`src/rtl/apb_master_bridge_if.sv`:
```
// ---------------------------------------------------------------------------
// apb_master_bridge_if
//   APB4 bus bundle between the bridge (master) and a set of NUM_SLAVES
//   peripheral slaves. Select, ready and error are one bit per slave; read
//   data is the concatenation of all slave read buses, slave i at
//   [i*DATA_W +: DATA_W].
//
//   Signals:
//     PADDR    master->slave  ADDR_W            offset within the slave region
//     PWRITE   master->slave  1                 1 = write
//     PSEL     master->slave  NUM_SLAVES        one-hot slave select
//     PENABLE  master->slave  1                 ACCESS phase marker
//     PWDATA   master->slave  DATA_W            write data
//     PSTRB    master->slave  DATA_W/8          write byte strobes
//     PRDATA   slave->master  NUM_SLAVES*DATA_W per-slave read data
//     PREADY   slave->master  NUM_SLAVES        per-slave ready
//     PSLVERR  slave->master  NUM_SLAVES        per-slave error
// ---------------------------------------------------------------------------
interface apb_master_bridge_if #(
  parameter int ADDR_W     = 32,
  parameter int DATA_W     = 32,
  parameter int NUM_SLAVES = 4
);
  logic [ADDR_W-1:0]            PADDR;
  logic                         PWRITE;
  logic [NUM_SLAVES-1:0]        PSEL;
  logic                         PENABLE;
  logic [DATA_W-1:0]            PWDATA;
  logic [DATA_W/8-1:0]          PSTRB;
  logic [NUM_SLAVES*DATA_W-1:0] PRDATA;
  logic [NUM_SLAVES-1:0]        PREADY;
  logic [NUM_SLAVES-1:0]        PSLVERR;

  modport master (
    output PADDR, PWRITE, PSEL, PENABLE, PWDATA, PSTRB,
    input  PRDATA, PREADY, PSLVERR
  );

  modport slave (
    input  PADDR, PWRITE, PSEL, PENABLE, PWDATA, PSTRB,
    output PRDATA, PREADY, PSLVERR
  );
endinterface

```
`src/rtl/apb_master_bridge.sv`:
```
// ---------------------------------------------------------------------------
// apb_master_bridge
//   Turns the core's load/store requests into APB4 transactions across
//   NUM_SLAVES equally sized regions starting at BASE_ADDR. Supports wait
//   states, byte strobes, slave errors and a wait-state timeout. All outputs
//   are registered.
//
//   state  | meaning
//   -------+-----------------------------------------------------------
//   IDLE   | waiting for transfer; decodes and launches on request
//   SETUP  | PSEL asserted, PENABLE low (one cycle)
//   ACCESS | PENABLE high, waiting for PREADY of the selected slave
//   RESP   | result captured; ready pulses on the following cycle
//
//   Ports:
//     clk        in   clock, rising edge
//     rst        in   synchronous active-low reset
//     transfer   in   request valid (only looked at in IDLE)
//     busWe      in   1 = write
//     busAddr    in   request address
//     busWData   in   write data
//     busStrb    in   write byte enables
//     ready      out  one-cycle completion pulse
//     busRData   out  read data, valid while ready=1, else 0
//     busErr     out  error flag, valid while ready=1, else 0
//     apb        --   APB master side (see apb_master_bridge_if)
// ---------------------------------------------------------------------------
module apb_master_bridge #(
  parameter int                DATA_W         = 32,
  parameter int                ADDR_W         = 32,
  parameter int                NUM_SLAVES     = 4,
  parameter logic [ADDR_W-1:0] BASE_ADDR      = 32'h1000_0000,
  parameter int                REGION_LOG2    = 12,
  parameter int                TIMEOUT_CYCLES = 255
) (
  input  logic                clk,
  input  logic                rst,
  input  logic                transfer,
  input  logic                busWe,
  input  logic [ADDR_W-1:0]   busAddr,
  input  logic [DATA_W-1:0]   busWData,
  input  logic [DATA_W/8-1:0] busStrb,
  output logic                ready,
  output logic [DATA_W-1:0]   busRData,
  output logic                busErr,
  apb_master_bridge_if.master apb
);

  localparam int IDX_W = (NUM_SLAVES > 1) ? $clog2(NUM_SLAVES) : 1;
  localparam int CNT_W = (TIMEOUT_CYCLES > 1) ? $clog2(TIMEOUT_CYCLES + 1) : 1;

  // Decode is done in 64 bits so the window end never wraps at the top of
  // the address space.
  localparam logic [63:0] BASE_EXT  = 64'(BASE_ADDR);
  localparam logic [63:0] LIMIT_EXT = BASE_EXT + (64'(NUM_SLAVES) << REGION_LOG2);
  localparam logic [63:0] OFF_MASK  = (64'd1 << REGION_LOG2) - 64'd1;

  typedef enum logic [1:0] {IDLE, SETUP, ACCESS, RESP} state_t;

  state_t                state_q, state_d;
  logic [ADDR_W-1:0]     paddr_q, paddr_d;
  logic                  pwrite_q, pwrite_d;
  logic [NUM_SLAVES-1:0] psel_q, psel_d;
  logic                  penable_q, penable_d;
  logic [DATA_W-1:0]     pwdata_q, pwdata_d;
  logic [DATA_W/8-1:0]   pstrb_q, pstrb_d;
  logic [IDX_W-1:0]      sel_idx_q, sel_idx_d;
  logic [CNT_W-1:0]      wait_cnt_q, wait_cnt_d;
  logic [DATA_W-1:0]     resp_data_q, resp_data_d;
  logic                  resp_err_q, resp_err_d;
  logic                  ready_q, ready_d;
  logic [DATA_W-1:0]     bus_rdata_q, bus_rdata_d;
  logic                  bus_err_q, bus_err_d;

  logic [63:0]           addr_diff;
  logic                  dec_hit;
  logic [IDX_W-1:0]      dec_idx;
  logic [ADDR_W-1:0]     dec_off;
  logic [NUM_SLAVES-1:0] psel_dec;

  logic                  pready_sel;
  logic                  pslverr_sel;
  logic [DATA_W-1:0]     prdata_sel;
  logic [CNT_W:0]        cnt_inc;
  logic                  timeout_hit;

  // Address decode of the incoming request.
  always_comb begin
    addr_diff = 64'(busAddr) - BASE_EXT;
    dec_hit   = (64'(busAddr) >= BASE_EXT) && (64'(busAddr) < LIMIT_EXT);
    dec_idx   = IDX_W'(addr_diff >> REGION_LOG2);
    dec_off   = ADDR_W'(addr_diff & OFF_MASK);
    psel_dec  = '0;
    for (int i = 0; i < NUM_SLAVES; i++) begin
      psel_dec[i] = (dec_idx == IDX_W'(i));
    end
  end

  // Response mux: only the latched slave index is looked at, so other
  // slaves' PREADY/PSLVERR have no effect.
  always_comb begin
    pready_sel  = 1'b0;
    pslverr_sel = 1'b0;
    prdata_sel  = '0;
    for (int i = 0; i < NUM_SLAVES; i++) begin
      if (sel_idx_q == IDX_W'(i)) begin
        pready_sel  = apb.PREADY[i];
        pslverr_sel = apb.PSLVERR[i];
        prdata_sel  = apb.PRDATA[i*DATA_W +: DATA_W];
      end
    end
  end

  // cnt_inc is one bit wider than the counter so the compare never wraps.
  always_comb begin
    cnt_inc     = {1'b0, wait_cnt_q} + 1'b1;
    timeout_hit = (TIMEOUT_CYCLES != 0) && !pready_sel &&
                  (cnt_inc == (CNT_W+1)'(TIMEOUT_CYCLES));
  end

  // State register and all output/data flops.
  always_ff @(posedge clk) begin
    if (!rst) begin
      state_q     <= IDLE;
      paddr_q     <= '0;
      pwrite_q    <= 1'b0;
      psel_q      <= '0;
      penable_q   <= 1'b0;
      pwdata_q    <= '0;
      pstrb_q     <= '0;
      sel_idx_q   <= '0;
      wait_cnt_q  <= '0;
      resp_data_q <= '0;
      resp_err_q  <= 1'b0;
      ready_q     <= 1'b0;
      bus_rdata_q <= '0;
      bus_err_q   <= 1'b0;
    end else begin
      state_q     <= state_d;
      paddr_q     <= paddr_d;
      pwrite_q    <= pwrite_d;
      psel_q      <= psel_d;
      penable_q   <= penable_d;
      pwdata_q    <= pwdata_d;
      pstrb_q     <= pstrb_d;
      sel_idx_q   <= sel_idx_d;
      wait_cnt_q  <= wait_cnt_d;
      resp_data_q <= resp_data_d;
      resp_err_q  <= resp_err_d;
      ready_q     <= ready_d;
      bus_rdata_q <= bus_rdata_d;
      bus_err_q   <= bus_err_d;
    end
  end

  // Next-state logic.
  always_comb begin
    state_d = state_q;
    unique case (state_q)
      IDLE:    if (transfer) state_d = dec_hit ? SETUP : RESP;
      SETUP:   state_d = ACCESS;
      ACCESS:  if (pready_sel || timeout_hit) state_d = RESP;
      RESP:    state_d = IDLE;
      default: state_d = IDLE;
    endcase
  end

  // Output / datapath next values.
  always_comb begin
    paddr_d     = paddr_q;
    pwrite_d    = pwrite_q;
    psel_d      = psel_q;
    penable_d   = penable_q;
    pwdata_d    = pwdata_q;
    pstrb_d     = pstrb_q;
    sel_idx_d   = sel_idx_q;
    wait_cnt_d  = wait_cnt_q;
    resp_data_d = resp_data_q;
    resp_err_d  = resp_err_q;
    ready_d     = 1'b0;
    bus_rdata_d = '0;
    bus_err_d   = 1'b0;

    unique case (state_q)
      IDLE: begin
        if (transfer) begin
          if (dec_hit) begin
            psel_d     = psel_dec;
            penable_d  = 1'b0;
            paddr_d    = dec_off;
            pwrite_d   = busWe;
            pwdata_d   = busWData;
            pstrb_d    = busWe ? busStrb : '0;
            sel_idx_d  = dec_idx;
            wait_cnt_d = '0;
          end else begin
            resp_data_d = '0;
            resp_err_d  = 1'b1;
          end
        end
      end
      SETUP: penable_d = 1'b1;
      ACCESS: begin
        if (pready_sel) begin
          resp_data_d = pwrite_q ? '0 : prdata_sel;
          resp_err_d  = pslverr_sel;
          psel_d      = '0;
          penable_d   = 1'b0;
        end else begin
          wait_cnt_d = cnt_inc[CNT_W-1:0];
          if (timeout_hit) begin
            resp_data_d = '0;
            resp_err_d  = 1'b1;
            psel_d      = '0;
            penable_d   = 1'b0;
          end
        end
      end
      RESP: begin
        ready_d     = 1'b1;
        bus_rdata_d = resp_data_q;
        bus_err_d   = resp_err_q;
      end
      default: ;
    endcase
  end

  assign ready       = ready_q;
  assign busRData    = bus_rdata_q;
  assign busErr      = bus_err_q;
  assign apb.PADDR   = paddr_q;
  assign apb.PWRITE  = pwrite_q;
  assign apb.PSEL    = psel_q;
  assign apb.PENABLE = penable_q;
  assign apb.PWDATA  = pwdata_q;
  assign apb.PSTRB   = pstrb_q;

endmodule

```
`src/flat_wrapper.sv`:
```
// flat-port wrapper written by rule: the top's interface ports become plain ports
module apb_master_bridge_flat 
#(
  parameter int                DATA_W         = 32,
  parameter int                ADDR_W         = 32,
  parameter int                NUM_SLAVES     = 4,
  parameter logic [ADDR_W-1:0] BASE_ADDR      = 32'h1000_0000,
  parameter int                REGION_LOG2    = 12,
  parameter int                TIMEOUT_CYCLES = 255
)
  (clk, rst, transfer, busWe, busAddr, busWData, busStrb, ready, busRData, busErr, apb_PADDR, apb_PWRITE, apb_PSEL, apb_PENABLE, apb_PWDATA, apb_PSTRB, apb_PRDATA, apb_PREADY, apb_PSLVERR);
  apb_master_bridge_if #(.ADDR_W(ADDR_W), .DATA_W(DATA_W), .NUM_SLAVES(NUM_SLAVES)) apb_i ();
  input  logic clk;
  input  logic rst;
  input  logic transfer;
  input  logic busWe;
  input  logic [ADDR_W-1:0] busAddr;
  input  logic [DATA_W-1:0] busWData;
  input  logic [DATA_W/8-1:0] busStrb;
  output logic ready;
  output logic [DATA_W-1:0] busRData;
  output logic busErr;
  output wire logic [$bits(apb_i.PADDR)-1:0] apb_PADDR;
  output wire logic [$bits(apb_i.PWRITE)-1:0] apb_PWRITE;
  output wire logic [$bits(apb_i.PSEL)-1:0] apb_PSEL;
  output wire logic [$bits(apb_i.PENABLE)-1:0] apb_PENABLE;
  output wire logic [$bits(apb_i.PWDATA)-1:0] apb_PWDATA;
  output wire logic [$bits(apb_i.PSTRB)-1:0] apb_PSTRB;
  input wire logic [$bits(apb_i.PRDATA)-1:0] apb_PRDATA;
  input wire logic [$bits(apb_i.PREADY)-1:0] apb_PREADY;
  input wire logic [$bits(apb_i.PSLVERR)-1:0] apb_PSLVERR;
  assign apb_PADDR = apb_i.PADDR;
  assign apb_PWRITE = apb_i.PWRITE;
  assign apb_PSEL = apb_i.PSEL;
  assign apb_PENABLE = apb_i.PENABLE;
  assign apb_PWDATA = apb_i.PWDATA;
  assign apb_PSTRB = apb_i.PSTRB;
  assign apb_i.PRDATA = apb_PRDATA;
  assign apb_i.PREADY = apb_PREADY;
  assign apb_i.PSLVERR = apb_PSLVERR;
  apb_master_bridge #(.DATA_W(DATA_W), .ADDR_W(ADDR_W), .NUM_SLAVES(NUM_SLAVES), .BASE_ADDR(BASE_ADDR), .REGION_LOG2(REGION_LOG2), .TIMEOUT_CYCLES(TIMEOUT_CYCLES)) u_core (.clk(clk), .rst(rst), .transfer(transfer), .busWe(busWe), .busAddr(busAddr), .busWData(busWData), .busStrb(busStrb), .ready(ready), .busRData(busRData), .busErr(busErr), .apb(apb_i));
endmodule
```
`config.mk`:
```
export PLATFORM = asap7
export DESIGN_NAME = apb_master_bridge_flat
export DESIGN_NICKNAME = d
export VERILOG_FILES = /design/src/rtl/apb_master_bridge_if.sv /design/src/rtl/apb_master_bridge.sv /design/src/flat_wrapper.sv
export SDC_FILE = /design/constraint.sdc
export NUM_CORES = 1
export LEC_CHECK = 0
export BUFFER_PORTS_ARGS = -buffer_cell BUFx2_ASAP7_75t_R
export CAP_MARGIN = 20
export CORE_ASPECT_RATIO = 2
export CORE_MARGIN = 1
export CORE_UTILIZATION = 45
export CORNER = TC
export CTS_BUF_LIST = BUFx4_ASAP7_75t_R BUFx8_ASAP7_75t_R
export CTS_CLUSTER_DIAMETER = 30
export CTS_CLUSTER_SIZE = 14
export DETAILED_ROUTE_END_ITERATION = 8
export PLACE_DENSITY = 0.76
export SLEW_MARGIN = 20
export SYNTH_ARGS = -nofsm -noshare
export SYNTH_HDL_FRONTEND = slang
export SYNTH_SLANG_ARGS = --single-unit
```
`constraint.sdc`:
```
# times in ps, capacitances in fF
create_clock -name clk -period 350 [get_ports clk]
set_input_delay 52.5 -clock clk [delete_from_list [all_inputs] [get_ports clk]]
set_output_delay 52.5 -clock clk [all_outputs]
set_load 10 [all_outputs]
```
==> results of run 1 <==
what timing repair did:
action                                  4_1_cts  5_1_grt
hold buffers                                  1       43
endpoints found under the setup margin        0        0
hold endpoints to repair                      1       43
gates resized for setup                       0        0
synthesized netlist by cell type, types with 10 or more instances:
master / n
OA21x2: 11
OR4x1: 10
AO21x1: 102
NOR2x1: 37
DFFHQNx1: 133
AND2x2: 109
BUFx2: 66
OA211x2: 53
NAND2x1: 53
INVx1: 139
AND3x1: 12
AO32x1: 32
worst max-delay path, cell delays in order (launching register included):
cell and delay, ps:
DFFHQNx2 75, INVx2 26, AO211x2 40, AND3x1 41
AND3x1 29, BUFx3 38, AO32x1 39
where the power goes:
part	internal, uW	switching (uW)
Sequential	462	6.34
Clock	179	190
Combinational	73.6	69.6
cells by family after synthesis:
kind of cell	count (synthesis)
flops	133
other cells	1
simple gates	242
compound gates	218
buf+inv	215
final timing paths:
path | startpoint | endpoint | slack (ps) | cells after the start
worst min-delay path | rst | u_core.resp_err_q | 7 | 3
worst max register to register | u_core.sel_idx_q[0] | u_core.resp_data_q[27] | 38 | 6
worst max-delay path | u_core.sel_idx_q[0] | u_core.resp_data_q[27] | 38 | 6
worst min register to register | u_core.resp_data_q[21] | u_core.busRData[21] | 50 | 1
layer usage:
layer	global-route usage	share of wire	vias up
M1	-	-	3242
M7	0	0	-
M2	0.176	0.32	3794
M3	0.193	0.48	505
M4	0.0609	0.13	155
M5	0.0519	0.071	0
M6	0	0	0
state kept, by name, indices dropped and copies added, names as in the netlist, 2 cells and up:
signal	flops
u_core.resp_data_q	32
u_core.apb.PWDATA	32
u_core.apb.PSTRB	4
u_core.wait_cnt_q	8
u_core.sel_idx_q	2
u_core.busRData	32
u_core.apb.PADDR	12
u_core.state_q	2
u_core.apb.PSEL	4
cell type report:
cell class,count,area (sq um),share of cell area
multi-input cells,460,45.4,0.359
flip-flops and latches,133,38.8,0.307
repair buffers,350,26.3,0.208
inverters,139,6.09,0.0482
well taps,152,4.43,0.0350
clock buffers,17,2.90,0.0229
clock inverters,15,1.69,0.0134
tie cells,20,0.875,0.00692
stage by stage:
step | hold slack, ps | setup slack [ps]
finish | 7.20 | 37.6
global route | 0.510 | 27.4
CTS | 0.0983 | 38.8
detailed placement | 54.0 | 12.2
global placement | 53.8 | 12.2
floorplan | 52.7 | 49.1
==> metrics.txt, run 1 <==
run status=finished clean; count of clock tree sinks=133; ANT nets after route=0; fraction of layout instances using a drive strength above 1=0.501; Warnings, synthesis=1; largest net degree at the start of global routing=99; max frequency=3200 MHz; number of distinct library cell variants in the gate-level netlist after synthesis=29; cell total after placement=1210; global-route wire length before repair=3.50 mm; final total negative setup slack=0 ps; max_slew headroom=0.533; number of global-route vias before repair=7514; top post-synthesis cells by area=DFFHQNx1 40%, AND2x2 9.9%, AO21x1 9.3%; fin. max-slew vios=0; instance area after placement=119 sq um; Synth async-reset ratio=0; simple-gate share of the synthesized area=0.226; Total Power=980 uW; leakage dissipation=0.117 uW; DPL Wire Length=1.73 mm; crit-path max FO=32; total die area=280 sq um; post-synthesis instance area=96.3 sq um; Area growth, synth to finish=31.3%; CTS Buffer Depth=2; M2 wire length=727 um; M4 layer wire length in the routed design=307 um; worst path arrival time=377 ps; area of all placed cells without fillers=126 sq um; detail-routed via count per cell=5.98; end-of-flow core utilization=0.598; top library cells by usage in the layout, fill and taps aside=339 x BUFx2, 138 x INVx1, 132 x DFFHQNx1, 109 x AND2x2, 102 x AO21x1; Die Width=12.3 um; I/O Buffers=295; source-to-sink clock delay at the later pin of the worst-skew pair=80 ps; total number of vias=7696; number of optimization iterations in the first detailed-route pass=3; standard cell core area=212 sq um; data required time at the worst endpoint=415 ps; xor and xnor area share after synthesis=0; unrepaired setup endpoints after global routing=false; max-cap check violation count=0; Inserted Diodes=0; final cycle utilization of the critical path=0.893; leading cell type in the layout, fill and taps excluded=BUFx2; final standard cell count with taps included and fillers excluded=1286; NumNets Final=1329; CP Capture Type=flip-flop; count of boundary I/O pins=316; clock buffer count from CTS=17; Synth Flop Type=DFFHQNx1; buffer type at the clock tree root=BUFx4; worst-case clock skew=5.82 ps; post-synth top area share=0.403; TritonCTS clock tree=built; transition at the pin with the smallest max-transition slack=150 ps; weighted congestion reported at the end of routability-driven placement=0.562; startpoint kind of the worst setup timing path=flip-flop; mean cell area of the mapped netlist=0.119 sq um; dominant combinational cell family by area after synthesis=compound AO/OA/AOI/OAI gates; buffer count from post-CTS setup fixing=0; H-tree levels=4; GRT overflow=0; wire length on M3=1.09 mm; final hold viol count=0; kind of critical path=flip-flop to flip-flop; DRC violation count after routing=0; overall routed net length=2.28 mm; arithmetic-cell share of the synthesized area counting full adders, half adders and majority gates=0; worst-case vdd ir drop=4960 uV; hold crit path type=primary input to flip-flop; Final setup viols=0; wire length per cell=1.77 um; Clock Pin Slew Worst Setup and Hold Paths=17 ps; Synth area leader=DFFHQNx1; post-synthesis sequential element count=133; time the worst path needs with I/O delays and setup=312 ps; post-synthesis compound-gate area fraction=0.245; effective utilization at floorplan=0.455; Cell Pwr Density=7750 nW/um^2; sequential area share after synthesis=0.403; Overall Global Routing Usage=0.0976; Rows=76; Fill cells=1127; die span in y=22.7 um; Initial DRC Count=162; cell count after synthesis=809
(Power assumes the default switching activity.)
==> run 2, diff against run 1 <==
PLACE_DENSITY = not set   (was 0.76)
PLACE_DENSITY_LB_ADDON = 0.3   (was not set)
==> run 2 against run 1 <==
Effect of this change:
- first-iteration DRC count decreased by 10%
- design area is 0.74% lower
- die area did not move
- largest cell class unchanged
- wire length down 1.2%
- combinational power hardly changed
- clock power shrank 5%
==> metrics.txt, run 2 (same netlist as run 1, synthesis figures left out) <==
global-route wire length before repair=3.49 mm (was 3.50 mm); end-of-flow core utilization=0.593 (was 0.598); cell depth of the worst min-delay path=2 (was 3); largest net degree at the start of global routing=66 (was 99); fin. max-slew vios=0 (unchanged); worst path arrival time=378 ps (was 377 ps); I/O Buffers=295 (unchanged); total number of vias=7587 (was 7696); fraction of power spent switching nets=0.256 (was 0.271); leading cell type in the layout, fill and taps excluded=BUFx2 (unchanged); final hold viol count=0 (unchanged); final total negative setup slack=0 ps (unchanged); top library cells by usage in the layout, fill and taps aside=331 x BUFx2, 138 x INVx1, 132 x DFFHQNx1, 109 x AND2x2, 102 x AO21x1 (was 339 x BUFx2, 138 x INVx1, 132 x DFFHQNx1, 109 x AND2x2, 102 x AO21x1); sequential power share=0.489 (was 0.478); max frequency=3180 MHz (was 3200 MHz); clock buffer count from CTS=17 (unchanged); CP Capture Type=flip-flop (unchanged); critical hold path startpoint=busWData[19] (was rst); post-route setup slack=35.5 ps (was 37.6 ps); switching power of the nets=245 uW (was 266 uW); max_slew headroom=0.616 (was 0.533); GRT overflow=0 (unchanged); area of all placed cells without fillers=126 sq um (about the same); leakage dissipation=0.117 uW (about the same); unrepaired setup endpoints after global routing=false (unchanged); max-cap check violation count=0 (unchanged); Final setup viols=0 (unchanged); time the worst path needs with I/O delays and setup=315 ps (was 312 ps); M2 wire length=790 um (was 727 um); worst slack, placed=11.9 ps (was 12.2 ps); effective utilization at floorplan=0.455 (unchanged); NumNets Final=1326 (was 1329); source-to-sink clock delay at the later pin of the worst-skew pair=79 ps (was 80 ps); TritonCTS clock tree=built (unchanged); CTS Buffer Depth=2 (unchanged); wire length per cell=1.76 um (was 1.77 um); count of boundary I/O pins=316 (unchanged); total die area=280 sq um (unchanged); run status=finished clean (unchanged); Rows=76 (unchanged); Inserted Diodes=0 (unchanged); M4 layer wire length in the routed design=299 um (was 307 um); count of clock tree sinks=133 (unchanged); longest individual stage delay on the worst path=77 ps (was 75 ps); Register-to-Register Setup Slack=35 ps (was 38 ps); Cell Pwr Density=7640 nW/um^2 (was 7750 nW/um^2); startpoint kind of the worst setup timing path=flip-flop (unchanged); transition at the pin with the smallest max-transition slack=123 ps (was 150 ps); hold crit path type=primary input to flip-flop (unchanged); critical register-to-register path startpoint=u_core.sel_idx_q[0] (unchanged); number of resized instances in the post-cts repair step=0 (unchanged); kind of critical path=flip-flop to flip-flop (unchanged); weighted congestion reported at the end of routability-driven placement=0.538 (was 0.562); die span in y=22.7 um (unchanged); fraction of layout instances using a drive strength above 1=0.499 (was 0.501); count of buffering cells on the critical path with inverters included=2 (unchanged); standard cell core area=212 sq um (unchanged); Worst path slowest cell=DFFHQNx2 (unchanged); instance area after placement=119 sq um (about the same); final cycle utilization of the critical path=0.899 (was 0.893); number of optimization iterations in the first detailed-route pass=2 (was 3); H-tree levels=4 (unchanged); largest delay contributor family on the critical path=compound AO/OA/AOI/OAI gates (unchanged); cell depth of the worst flop-to-flop path=6 (unchanged); Internal=714 uW (about the same); Worst R2R End=u_core.resp_data_q[27] (unchanged); overall routed net length=2.25 mm (was 2.28 mm); buffer type at the clock tree root=BUFx4 (unchanged); launching instance or port of the critical path=u_core.sel_idx_q[0] (unchanged); clock share of power=0.363 (was 0.376); most prevalent standard cell on the critical path=AND3x1 (unchanged); Die Width=12.3 um (unchanged); ANT nets after route=0 (unchanged); DRC violation count after routing=0 (unchanged); Total Power=959 uW (was 980 uW); Clock Pin Slew Worst Setup and Hold Paths=16 ps (was 17 ps); detail-routed via count per cell=5.92 (was 5.98); Area growth, synth to finish=30.4% (was 31.3%); Initial DRC Count=145 (was 162); number of global-route vias before repair=7331 (was 7514); combinational share of power=0.148 (was 0.146); CP Cell Sequence=INVx2 > AO211x2 > AND3x1 > AND3x1 > BUFx3 > AO32x1 (unchanged); worst-case clock skew=5.31 ps (was 5.82 ps); buffer count from post-CTS setup fixing=0 (unchanged); Worst Hold Path EP=u_core.apb.PWDATA[19] (was u_core.resp_err_q); DPL Wire Length=1.72 mm (was 1.73 mm); worst-case vdd ir drop=4460 uV (was 4960 uV); data required time at the worst endpoint=414 ps (was 415 ps); wire length on M3=1.04 mm (was 1.09 mm); Overall Global Routing Usage=0.0968 (was 0.0976); crit-path max FO=32 (unchanged)
-- run 2: cell count changes in the layout (fill, tap and decap cells not counted), sizes merged --
cell,before,now
BUF,367,366
INV,152,150
CKINVDC,2,0
-- run 2: area by class of cell --
class                   instances  area, sq um
multi-input cells             460         45.4
clock inverters                11        0.758
tie cells                      20        0.875
repair buffers                347         26.1
well taps                     152         4.43
flip-flops and latches        133         38.8
inverters                     139         6.09
fillers                      1149         86.1
clock buffers                  19         3.11
-- run 2: worst max-delay path by stage --
| stage | cells after the start | slack (ps) | to |
|---|---|---|---|
| 6_report | 6 | 35 | u_core.resp_data_q[27] |
| 5_1_grt | 6 | 20 | u_core.wait_cnt_q[5] |
| 4_1_cts | 6 | 34 | u_core.resp_data_q[27] |
| 3_5_place_dp | 8 | 12 | u_core.apb.PWDATA[9] |
| 3_3_place_gp | 8 | 14 | u_core.apb.PADDR[2] |
| 2_1_floorplan | 7 | 49 | u_core.apb.PWRITE |
-- run 2: layer usage --
layer | global-route usage | share of wire | up-vias
M7 | 0 | 0 | -
M6 | 0 | 0 | 0
M5 | 0.0414 | 0.055 | 0
M4 | 0.0585 | 0.13 | 113
M3 | 0.192 | 0.46 | 474
M2 | 0.185 | 0.35 | 3766
M1 | - | - | 3234
-- run 2: repair_timing --
action / 4_1_cts / 5_1_grt
endpoints found under the hold margin: 0 / 36
endpoints found under the setup margin: 0 / 0
hold buffers: 0 / 36
-- run 2: power by group through the flow --
stage	logic [uW]	registers (uW)	clock network (uW)
after floorplan	93.1	482	0
after global placement	134	484	0
after CTS	135	469	355
after global routing	148	468	370
final	142	469	349
after detailed placement	135	484	0
-- run 2: metrics by stage --
stage,hold WS (ps),cells
global route,0.0197,1281
detailed placement,54.1,1215
floorplan,52.7,828
finish,6.64,1281
global placement,53.7,1215
CTS,0.728,1245
==> run 3, diff against run 2 <==
GPL_TIMING_DRIVEN = 0   (was not set)
==> run 3 against run 2 <==
Effect of this change:
- largest cell class unchanged
- via count is 3.2% higher
- non-clock buffer count grew 45
- wire length up 10%
- clock power rose by 15%
- highest routed layer unchanged
==> metrics.txt, run 3 (same netlist as run 1, synthesis figures left out) <==
Clock Pin Slew Worst Setup and Hold Paths=17 ps (was 16 ps); worst-case vdd ir drop=6900 uV (was 4460 uV); wire length on M3=1.23 mm (was 1.04 mm); M2 wire length=793 um (was 790 um); total die area=280 sq um (unchanged); CP Cell Sequence=BUFx3 > INVx1 > AO211x2 > AND3x1 > AND3x1 > BUFx2 > AO32x1 (was INVx2 > AO211x2 > AND3x1 > AND3x1 > BUFx3 > AO32x1); startpoint kind of the worst setup timing path=flip-flop (unchanged); cell depth of the worst min-delay path=2 (unchanged); unrepaired setup endpoints after global routing=false (unchanged); transition at the pin with the smallest max-transition slack=103 ps (was 123 ps); most prevalent standard cell on the critical path=AND3x1 (unchanged); worst path arrival time=395 ps (was 378 ps); ANT nets after route=0 (unchanged); kind of critical path=flip-flop to flip-flop (unchanged); clock buffer count from CTS=17 (unchanged); detail-routed via count per cell=5.90 (was 5.92); die span in y=22.7 um (unchanged); weighted congestion reported at the end of routability-driven placement=0.565 (was 0.538); effective utilization at floorplan=0.455 (unchanged); DPL Wire Length=2.08 mm (was 1.72 mm); Internal=771 uW (was 714 uW); Inserted Diodes=0 (unchanged); M4 layer wire length in the routed design=318 um (was 299 um); fin. max-slew vios=0 (unchanged); Highest Signal Layer=M5 (unchanged); NumNets Final=1371 (was 1326); CP Capture Type=flip-flop (unchanged); final hold viol count=0 (unchanged); max-cap check violation count=0 (unchanged); standard cell core area=212 sq um (unchanged); sequential power share=0.459 (was 0.489); I/O Buffers=294 (was 295); Total Power=1020 uW (was 959 uW); run status=finished clean (unchanged); Worst path slowest cell=DFFHQNx1 (was DFFHQNx2); clock share of power=0.395 (was 0.363); final cycle utilization of the critical path=0.945 (was 0.899); buffer type at the clock tree root=BUFx4 (unchanged); wire length per cell=1.87 um (was 1.76 um); top library cells by usage in the layout, fill and taps aside=382 x BUFx2, 138 x INVx1, 133 x DFFHQNx1, 109 x AND2x2, 102 x AO21x1 (was 331 x BUFx2, 138 x INVx1, 132 x DFFHQNx1, 109 x AND2x2, 102 x AO21x1); DRC violation count after routing=0 (unchanged); worst-case clock skew=5.08 ps (was 5.31 ps); data required time at the worst endpoint=415 ps (was 414 ps); Die Width=12.3 um (unchanged); instance area after placement=123 sq um (was 119 sq um); fraction of power spent switching nets=0.242 (was 0.256); Area growth, synth to finish=34.3% (was 30.4%); CTS Buffer Depth=2 (unchanged); max frequency=3020 MHz (was 3180 MHz); Rows=76 (unchanged); global-route wire length before repair=3.74 mm (was 3.49 mm); Initial DRC Count=138 (was 145); count of boundary I/O pins=316 (unchanged); count of clock tree sinks=133 (unchanged); crit-path max FO=10 (was 32); overall routed net length=2.48 mm (was 2.25 mm); H-tree levels=4 (unchanged); largest delay contributor family on the critical path=buffers and inverters (was compound AO/OA/AOI/OAI gates); Cell Pwr Density=7880 nW/um^2 (was 7640 nW/um^2); time the worst path needs with I/O delays and setup=331 ps (was 315 ps); longest individual stage delay on the worst path=48 ps (was 77 ps); TritonCTS clock tree=built (unchanged); source-to-sink clock delay at the later pin of the worst-skew pair=79 ps (about the same); max_slew headroom=0.679 (was 0.616); Overall Global Routing Usage=0.106 (was 0.0968); switching power of the nets=247 uW (was 245 uW); cell depth of the worst setup path=7 (was 6); area of all placed cells without fillers=129 sq um (was 126 sq um); Final setup viols=0 (unchanged); number of optimization iterations in the first detailed-route pass=4 (was 2); hold crit path type=primary input to flip-flop (unchanged); cell depth of the worst flop-to-flop path=7 (was 6); leakage dissipation=0.123 uW (was 0.117 uW); combinational share of power=0.146 (was 0.148); largest net degree at the start of global routing=17 (was 66); number of global-route vias before repair=7734 (was 7331); fraction of layout instances using a drive strength above 1=0.518 (was 0.499); count of buffering cells on the critical path with inverters included=3 (was 2); leading cell type in the layout, fill and taps excluded=BUFx2 (unchanged); GRT overflow=0 (unchanged); total number of vias=7832 (was 7587)
[run 3: cell count changes in the layout (fill, tap and decap cells not counted)]
cell,previous run,this run
BUFx2,331,382
INVx4,0,1
BUFx8,16,22
INVx3,2,3
BUFx12f,0,1
DFFHQNx2,1,0
BUFx6f,10,3
DFFHQNx1,132,133
INVx2,8,3
INVx5,2,1
[run 3: through the flow]
stage          instances  hold slack (ps)  setup TNS (ps)   util  setup WS (ps)
5_1_grt             1328           0.0341               0  0.611           6.50
3_5_place_dp        1274             53.8               0  0.581           2.25
4_1_cts             1306             1.80               0  0.603           1.21
2_1_floorplan        828             52.7               0      -           49.1
3_3_place_gp        1274             53.7          -0.631  0.581         -0.631
6_report            1328             5.22               0  0.611           19.4
[run 3: area by class of cell]
| cell class | instances | area (sq um) |
|---|---|---|
| fill | 1176 | 82.3 |
| multi-input combinational | 460 | 45.4 |
| sequential | 133 | 38.8 |
| timing repair buffer | 316 | 23.0 |
| inverter | 139 | 6.09 |
| buffer | 76 | 6.04 |
| tap | 152 | 4.43 |
| clock buffer | 25 | 4.16 |
| tie | 20 | 0.875 |
| clock inverter | 7 | 0.525 |
[run 3: routing by layer]
| metal | vias up | GRT usage |
|---|---|---|
| M5 | 0 | 0.0472 |
| M1 | 3326 | - |
| M2 | 3906 | 0.181 |
| M4 | 125 | 0.0618 |
| M7 | - | 0 |
| M6 | 0 | 0 |
| M3 | 475 | 0.228 |
[run 3: power by group through the flow]
stage	Combinational [uW]	Clock (uW)	Sequential [uW]
detailed placement	144	0	482
global route	155	421	467
global placement	143	0	482
floorplan	93.1	0	482
CTS	144	408	467
finish	149	402	467
[run 3: path summary, 6_finish.rpt]
path / start / slack (ps) / end
worst max-delay path: u_core.sel_idx_q[1] / 19 / u_core.resp_data_q[12]
worst min-delay path: busWData[30] / 5 / u_core.apb.PWDATA[30]
worst max register to register: u_core.sel_idx_q[1] / 19 / u_core.resp_data_q[12]
worst min register to register: u_core.resp_data_q[17] / 50 / u_core.busRData[17]
[run 3: repair_timing]
item                                   CTS  global route
hold buffers                             0            22
setup endpoints to repair                0            30
setup buffers                            0             0
gates resized for setup                  0             1
endpoints found under the hold margin    0            22
